## src/rtl/display_color_pkg.sv

```systemverilog
// Shared mode encodings and mode-decoding helpers for the display colour pipeline.
package display_color_pkg;

  localparam logic [1:0] MODE_BYPASS = 2'd0;
  localparam logic [1:0] MODE_BRIGHT = 2'd1;
  localparam logic [1:0] MODE_GAMMA  = 2'd2;
  localparam logic [1:0] MODE_RSVD   = 2'd3;

  function automatic logic uses_gamma(input logic [1:0] m);
    return m == MODE_GAMMA;
  endfunction

  // The reserved encoding falls through to plain bypass.
  function automatic logic uses_bright(input logic [1:0] m);
    return (m == MODE_BRIGHT) || (m == MODE_GAMMA);
  endfunction

endpackage

```

## src/rtl/display_color_channel.sv

```systemverilog
// Per-channel arithmetic: a gamma approximation feeding stage 1, and brightness scaling
// plus width conversion feeding stage 2. Purely combinational; the pipeline owns the registers.
module display_color_channel
  import display_color_pkg::*;
#(
  parameter int bitwidth   = 8,
  parameter int cyclewidth = 8
) (
  input  logic [1:0]            g_mode,
  input  logic [bitwidth-1:0]   c,
  output logic [bitwidth-1:0]   g,
  input  logic [1:0]            s_mode,
  input  logic [bitwidth-1:0]   brightness,
  input  logic [bitwidth-1:0]   g_in,
  output logic [cyclewidth-1:0] q
);

  localparam int pw = 2 * bitwidth;
  localparam int sw = 2 * bitwidth + 1;

  logic [pw-1:0]       sq_next;
  logic [sw-1:0]       sc_next;
  logic [bitwidth-1:0] s_next;
  logic                unused_bits;

  // c*(c+1) keeps full scale at full scale while staying inside 2*bitwidth bits.
  always_comb begin
    sq_next = pw'(c) * (pw'(c) + pw'(1));
    g       = uses_gamma(g_mode) ? sq_next[pw-1:bitwidth] : c;
  end

  // brightness+1 makes the all-ones setting an exact unity gain.
  always_comb begin
    sc_next = sw'(g_in) * (sw'(brightness) + sw'(1));
    s_next  = uses_bright(s_mode) ? sc_next[bitwidth +: bitwidth] : g_in;
  end

  // Output bit gi reads input bits MSB-first, wrapping, which covers widen, narrow and equal.
  for (genvar gi = 0; gi < cyclewidth; gi++) begin : g_conv
    localparam int src = bitwidth - 1 - ((cyclewidth - 1 - gi) % bitwidth);
    assign q[gi] = s_next[src];
  end

  assign unused_bits = ^{sq_next[bitwidth-1:0], sc_next[sw-1], sc_next[bitwidth-1:0], s_next};

endmodule

```

## src/rtl/display_color_pipeline.sv

```systemverilog
// Two-stage valid/ready colour pipeline: stage 1 registers gamma-corrected channels, stage 2
// registers scaled and width-converted channels that drive the output port directly.
module display_color_pipeline
  import display_color_pkg::*;
#(
  parameter int segments   = 2,
  parameter int channels   = 3,
  parameter int bitwidth   = 8,
  parameter int cyclewidth = 8
) (
  input  logic                                      clk,
  input  logic                                      rst_n,
  input  logic                                      in_valid,
  output logic                                      in_ready,
  input  logic [segments*channels*bitwidth-1:0]     in_pixel,
  input  logic [1:0]                                mode,
  input  logic [bitwidth-1:0]                       brightness,
  output logic                                      out_valid,
  input  logic                                      out_ready,
  output logic [segments*channels*cyclewidth-1:0]   out_pixel
);

  localparam int lanes = segments * channels;

  if (cyclewidth < 1 || cyclewidth > 16) begin : g_bad_cyclewidth
    $error("display_color_pipeline: cyclewidth must be within 1..16");
  end

  logic                        s1_valid_reg;
  logic [1:0]                  s1_mode_reg;
  logic [bitwidth-1:0]         s1_bright_reg;
  logic [lanes*bitwidth-1:0]   s1_pix_reg;
  logic                        s2_valid_reg;
  logic [lanes*cyclewidth-1:0] s2_pix_reg;

  logic [lanes*bitwidth-1:0]   g_next;
  logic [lanes*cyclewidth-1:0] q_next;
  logic                        s1_adv;
  logic                        s2_adv;

  // Stage 2 frees up whenever it is empty or its beat leaves this cycle.
  assign s2_adv   = !s2_valid_reg || out_ready;
  assign s1_adv   = s1_valid_reg && s2_adv;
  assign in_ready = !s1_valid_reg || s1_adv;

  // Stage 1 uses the incoming mode; stage 2 uses the mode captured with the beat.
  for (genvar gi = 0; gi < lanes; gi++) begin : g_lane
    display_color_channel #(
      .bitwidth   (bitwidth),
      .cyclewidth (cyclewidth)
    ) u_channel (
      .g_mode     (mode),
      .c          (in_pixel[gi*bitwidth +: bitwidth]),
      .g          (g_next[gi*bitwidth +: bitwidth]),
      .s_mode     (s1_mode_reg),
      .brightness (s1_bright_reg),
      .g_in       (s1_pix_reg[gi*bitwidth +: bitwidth]),
      .q          (q_next[gi*cyclewidth +: cyclewidth])
    );
  end

  always_ff @(posedge clk or negedge rst_n) begin
    if (!rst_n) begin
      s1_valid_reg  <= 1'b0;
      s1_mode_reg   <= MODE_BYPASS;
      s1_bright_reg <= '0;
      s1_pix_reg    <= '0;
      s2_valid_reg  <= 1'b0;
      s2_pix_reg    <= '0;
    end else begin
      if (in_ready) begin
        s1_valid_reg <= in_valid;
        if (in_valid) begin
          s1_pix_reg    <= g_next;
          s1_mode_reg   <= mode;
          s1_bright_reg <= brightness;
        end
      end
      // Data only moves with a valid beat so a stalled output never changes underneath.
      if (s2_adv) begin
        s2_valid_reg <= s1_valid_reg;
        if (s1_valid_reg) begin
          s2_pix_reg <= q_next;
        end
      end
    end
  end

  assign out_valid = s2_valid_reg;
  assign out_pixel = s2_pix_reg;

endmodule

```

## config.mk

```make
export PLATFORM = asap7
export DESIGN_NAME = display_color_pipeline
export DESIGN_NICKNAME = d
export VERILOG_FILES = /design/src/rtl/display_color_pkg.sv /design/src/rtl/display_color_channel.sv /design/src/rtl/display_color_pipeline.sv
export SDC_FILE = /design/constraint.sdc
export NUM_CORES = 2
export LEC_CHECK = 0
export ABC_CLOCK_PERIOD_IN_PS = 670
export BUFFER_PORTS_ARGS = -buffer_cell BUFx2_ASAP7_75t_R
export CORE_MARGIN = 1.2
export CORE_UTILIZATION = 58
export CORNER = BC
export CTS_BUF_LIST = BUFx4_ASAP7_75t_R BUFx8_ASAP7_75t_R BUFx16f_ASAP7_75t_R
export DETAILED_ROUTE_END_ITERATION = 6
export PLACE_DENSITY = 0.8
export RECOVER_POWER = 25
export REMOVE_ABC_BUFFERS = 1
export SLEW_MARGIN = 20
export SYNTH_ARGS = -nofsm -noshare
export SYNTH_HDL_FRONTEND = slang
export SYNTH_SLANG_ARGS = --single-unit
```

## constraint.sdc

```tcl
# times in ps, capacitances in fF
create_clock -name clk -period 670 [get_ports clk]
set_input_delay 100.5 -clock clk [delete_from_list [all_inputs] [get_ports clk]]
set_output_delay 100.5 -clock clk [all_outputs]
set_load 2 [all_outputs]
```

== Yosys cells after proc, flatten, opt, wreduce, memory -nomap -nowiden ==
Cells that the tools add are included.

* Bits in registers: 108
* Logic and storage cells: 48
* Input bits: 62
* Output and inout bits: 50

* Add/subtract/negate cells: 7
* Muxes and demuxes: 12
* Equality and inequality tests: 3
* Reductions and logical operators: 8
* Multipliers: 12

{| class="wikitable"
|+ Operator list
! operator !! count
|-
| $mul A8 B17 Y16 || 6
|-
| $mul A8 B16 Y16 || 6
|-
| $mux W8 || 12
|-
| $add A8 B1 Y9 const B || 7
|-
| $eq A2 B2 Y1 const B || 2
|-
| $reduce_and A2 Y1 || 2
|-
| $logic_or A1 B1 Y1 || 3
|-
| $eq A2 B1 Y1 const B || 1
|-
| $logic_not A1 Y1 || 2
|-
| $logic_and A1 B1 Y1 || 1
|}

== Longest topological paths before layout ==
* Depth in word-level cells: 5
* Mapped depth: 28
* Depth with buffers taken out: 22

== By module ==
Synthesis repeated with hierarchy kept, for this count alone.

* Cells, all modules: 4218
* Area, all modules: 470.788 sq um

{| class="wikitable"
|+ By module, submodules not included
! module !! times used !! sequential area each (sq um) !! cells each !! area an instance (sq um)
|-
| display_color_channel at g_lane[3].u_channel ... || 3 || 0.000 || 630 || 67.607
|-
| display_color_pipeline || 1 || 40.941 || 464 || 69.780
|-
| display_color_channel at g_lane[2].u_channel || 1 || 0.000 || 627 || 66.368
|-
| display_color_channel at g_lane[0].u_channel || 1 || 0.000 || 622 || 66.164
|-
| display_color_channel at g_lane[1].u_channel || 1 || 0.000 || 615 || 65.654
|}

== Least setup slack after synthesis ==
Ideal clock, no wire load.

* Path type: reg2reg
* Start: reg s1_bright_reg[0]
* End: reg s2_pix_reg[46] (netlist: out_pixel[46])
* Data arrival time: 712.5 ps
* Path buffers: 5
* Slack: -57.7 ps
* Period minus slack after synthesis: 727.7 ps
* Stages on the path, launching flop included: 27
* Path through: DFFASRHQNx1 BUFx6f OR5x1 BUFx6f OA21x2 BUFx2 BUFx2 OR3x1 FAx1 FAx1 INVx1 FAx1 INVx1 FAx1 AND2x2 OR4x1 OA21x2 AND3x1 OA31x2 OR3x1 BUFx2 OA221x2 OR3x1 AO32x1 XNOR2x2 OA211x2 AOI21x1

* Longest elaborated chain between the ends: 3

{| class="wikitable"
|+ Ends and longest elaborated chain
! item !! RTL line !! text
|-
| from (decl) || display_color_pipeline.sv:31 || <nowiki>logic [bitwidth-1:0] s1_bright_reg;</nowiki>
|-
| from (signal assigned) || display_color_pipeline.sv:76 || <nowiki>s1_bright_reg <= brightness;</nowiki>
|-
| $add A8 B1 Y9 || display_color_channel.sv:34 || <nowiki>sc_next = sw'(g_in) * (sw'(brightness) + sw'(1));</nowiki>
|-
| $mul A8 B17 Y16 || display_color_channel.sv:34 ||
|-
| $mux W8 || display_color_channel.sv:35 || <nowiki>s_next = uses_bright(s_mode) ? sc_next[bitwidth +: bitwidth] : g_in;</nowiki>
|-
| to (signal assigned) || display_color_pipeline.sv:83 || <nowiki>s2_pix_reg <= q_next;</nowiki>
|-
| to (decl) || display_color_pipeline.sv:34 || <nowiki>logic [lanes*cyclewidth-1:0] s2_pix_reg;</nowiki>
|}

Every way passes these cells.
A chain may end at the register's enable or synchronous reset.

== Worst setup path in the final report ==
* Start: reg s1_bright_reg[3]
* End: reg s2_pix_reg[46] (netlist: out_pixel[46])

Same word-level chain as after synthesis.

==> summary.txt <==
GRT
  • Gr usage total: roughly an eighth
  • Gr ovfl total: 0
  • Vias in the first global route: about 32000
  • First-pass GRT wire length: 15890 um
  • Largest net degree at the start of global routing: 60

STA
  • Period utilization: 97.83%
  • Hold Vio Cnt, Final: 0
  • Clock Skews: 4.293 ps
  • Slew headroom: 25.76%
  • Pins Over Slew Limit: 0
  • PnR worst setup slack: 14.57 ps
  • Hold slack: just under 40 ps
  • RSZ-0062 raised after global routing: yes
  • Min cycle time layout: 655.4 ps
  • Slew @ Worst Pin: approximately 240 ps
  • Setup_tns: 0 ps
  • # setup viols final: 0
  • Achievable frequency: 1526 MHz

Placement
  • Cell total after placement: around 4300
  • Pre-CTS setup slack: -15.85 ps
  • IO buf count: 111
  • Detailed Place HPWL: 7602 um
  • Final weighted congestion in routability-driven placement: slightly above 0.6

Floorplanning
  • Die area: 899.6 um2
  • Initial core utilization: 58.80%
  • Core area: 751.0 um2
  • # IOs: around 110
  • Cell Rows: 101
  • Die X: 29.99 um
  • Die height: 29.99 um

Finish
  • Number of fill cells in the layout: 4017
  • Synth-to-Final Area Change: 4.127%
  • NumNets Final: about 4400
  • Register area: between 40 and 50 um2
  • Non-filler instance count after layout: 4302
  • Final core utilization: 61.23%
  • Multi-input gate area: 353.3 um2
  • Antenna Cells: 0
  • Share of cells above drive strength 1: 36.87%

Pwr
  • Int Power: around 0.0038 W
  • Switching Share: 46.72%
  • Psw: 0.003346 W
  • Part of the power in registers: 6.7%
  • Comb pwr share: around nine tenths
  • Worst vdd ir: 6.499 mV
  • Leak: 319.2 nW
  • P per Cell Area: 15570 mW/mm2
  • Clock power frac: 2.5%

Clocking
  • Root buffer cell: BUFx8
  • Clk Latency, worst-skew pair: 49 ps
  • CTS tree: done
  • CTS Buf Count: 9
  • Htree depth: 3
  • Clock Tree Buf Depth: 2
  • Clk slew on worst S/H paths: 18 ps
  • Clk sinks: 108

Yosys
  • Mapped cell area: 441.6 um2
  • Simple-gate share of the synthesized area: between 20 and 30%
  • Synth Warn #: 1
  • #FFs+latches synth: around 110
  • Syn Area/Cell: 0.1127 um2
  • Compound-Gate Fraction of Synth Area: a little over a fifth
  • Main combinational cell family by area after synthesis: simple AND/OR/NAND/NOR gates
  • Synthesized instance count: 3920
  • Predominant post-synthesis flop cell: DFFASRHQNx1
  • Adder-cell area share of the yosys netlist: 18.61%
  • XOR/XNOR Fraction of Synth Area: between 10 and 15%
  • Netlist cell types: 47
  • Ys async rst share: 100.0%
  • Seq/Total Area, Yosys: a little under a tenth

Critical path
  • Crit-path max cell delay: roughly 52 ps
  • CP Launch Type: register
  • CP max FO: 6
  • Worst R2R End: out_pixel[46]
  • Critical path's most frequent cell: FAx1
  • R2r worst-path depth: 22
  • Slowest CP cell: FAx1
  • R2R Setup Slk: 15 ps
  • CP endpoint: out_pixel[46]
  • Crit path from: s1_bright_reg[3]
  • Arrival time worst endpoint: ~700 ps
  • Worst-path cell chain: OR5x1 -> BUFx3 -> NOR3x1 -> OR3x1 -> FAx1 -> FAx1 -> INVx1 -> FAx1 -> INVx1 -> FAx1 -> XNOR2x2 -> OR4x1 -> OA21x2 -> AND3x1 -> OA31x2 -> OR3x2 -> OA221x2 -> OR3x1 -> AO32x1 -> XNOR2x2 -> OA211x2 -> AOI21x1
  • RR Startpoint: s1_bright_reg[3]
  • Critical setup path kind: register to register
  • Worst Path Required: 704 ps
  • CP Capture Type: register

Route
  • Drt first-iter violations: ~900
  • # DRC: 0
  • DRT antenna net count: 0
  • Vias: 34440
  • Final wirelength: between 10000 and 15000 um
  • Drt pass-1 iters: 5
  • Routed WL per cell: between 2 and 2.5 um
  • Drt via density: about 8

Hold path
  • Hold WC Path Type: register to register
  • Start point of the worst min-delay path: out_pixel[23]

Run
  • MaxCap Viol Count: 0

Outcome
  • Run status: finished, final reports clean
stage by stage:
stage / power (W) / instance area, um2
finish: 0.007161 / 459.8
global placement: 0.006838 / 455.8
CTS: 0.007108 / 459.1
detailed placement: 0.006896 / 455.8
floorplan: 0.006206 / 426.1
global route: 0.007421 / 459.8
metal layers:
metal  vias to the layer above  global-route usage, %  part of all wire [%]  wire [um]
M2                       19210                  31.71                    32       3215
M4                         242                  2.540                    14       1436
M6                           6                0.08816                  0.17         17
M1                       12320                      -                     -          -
M5                          13                  2.271                   2.6        263
M7                           -                 0.2289                  0.21         21
M3                        2645                  28.04                    51       5055
synth_stat cells (108+ instances only):
master       number  share of area, %
FAx1            339                16
AND2x2          299               5.9
NAND2x1         160               3.2
BUFx2           261               4.3
INVx1           623               6.2
NOR2x1          176               3.5
AND3x1          258               5.1
DFFASRHQNx1     108               9.3
OA211x2         119               3.1
AO21x1          296               5.9
XNOR2x2         304                11
OA21x2          128               3.0
how the worst min path moves through the flow:
stage	cells past startpoint	to	slack, ps
finish	1	out_pixel[23]	39
CTS	1	out_pixel[23]	39
detailed placement	1	out_pixel[11]	39
global placement	1	out_pixel[11]	39
global route	1	out_pixel[23]	40
floorplan	1	out_pixel[12]	37
cell type report:
type	instances	area share [%]
tie cells	108	1.027
well taps	253	1.604
inverters	623	5.926
flip-flops and latches	108	8.904
clock buffers	9	0.3424
multi-input cells	2915	76.83
clock inverters	7	0.3012
repair buffers	279	5.067
cell usage in the layout, fill, tap and decap left out, types with 39 or more instances in the layout:
cell	n
AND2x2	299
AND3x1	258
AND4x1	49
AO21x1	296
AOI21x1	58
BUFx2	112
BUFx3	160
DFFASRHQNx1	108
FAx1	339
INVx1	623
MAJx2	99
NAND2x1	159
NOR2x1	175
OA211x2	119
OA21x2	128
OAI21x1	43
OR2x2	98
OR3x1	105
OR4x1	39
TIEHIx1	108
XNOR2x2	304
XOR2x2	86
timing repair:
action / CTS / global route
setup buffers: 4 / 5
gates resized for setup: 0 / 8
pin swaps: 2 / 9
setup endpoints to repair: 3 / 7
hold buffers: 0 / 0
power by group through the flow:
stage	combinational [W]	clock, W	sequential [W]
2_1_floorplan	0.00573	0	0.000480
6_report	0.00650	0.000179	0.000481
3_3_place_gp	0.00635	0	0.000484
3_5_place_dp	0.00641	0	0.000485
4_1_cts	0.00645	0.000179	0.000478
5_1_grt	0.00675	0.000187	0.000486
worst max-delay path, delay by kind of cell (launching register included):
family | cells | cell delay, ps
AOI/OAI and AO/OA | 6 | 135
buffers and inverters | 3 | 49
DFF | 1 | 51
xor gates and xnor gates | 2 | 54
adders and majority gates | 4 | 177
and+or+nand+nor | 7 | 173
logic make-up after synthesis:
logic type / Yosys count
DFF: 108
adders and majority gates: 438
AOI/OAI and AO/OA: 852
buffers and inverters: 896
other: 1
xor gates and xnor gates: 394
and+or+nand+nor: 1231
(Power assumes the default switching activity.)
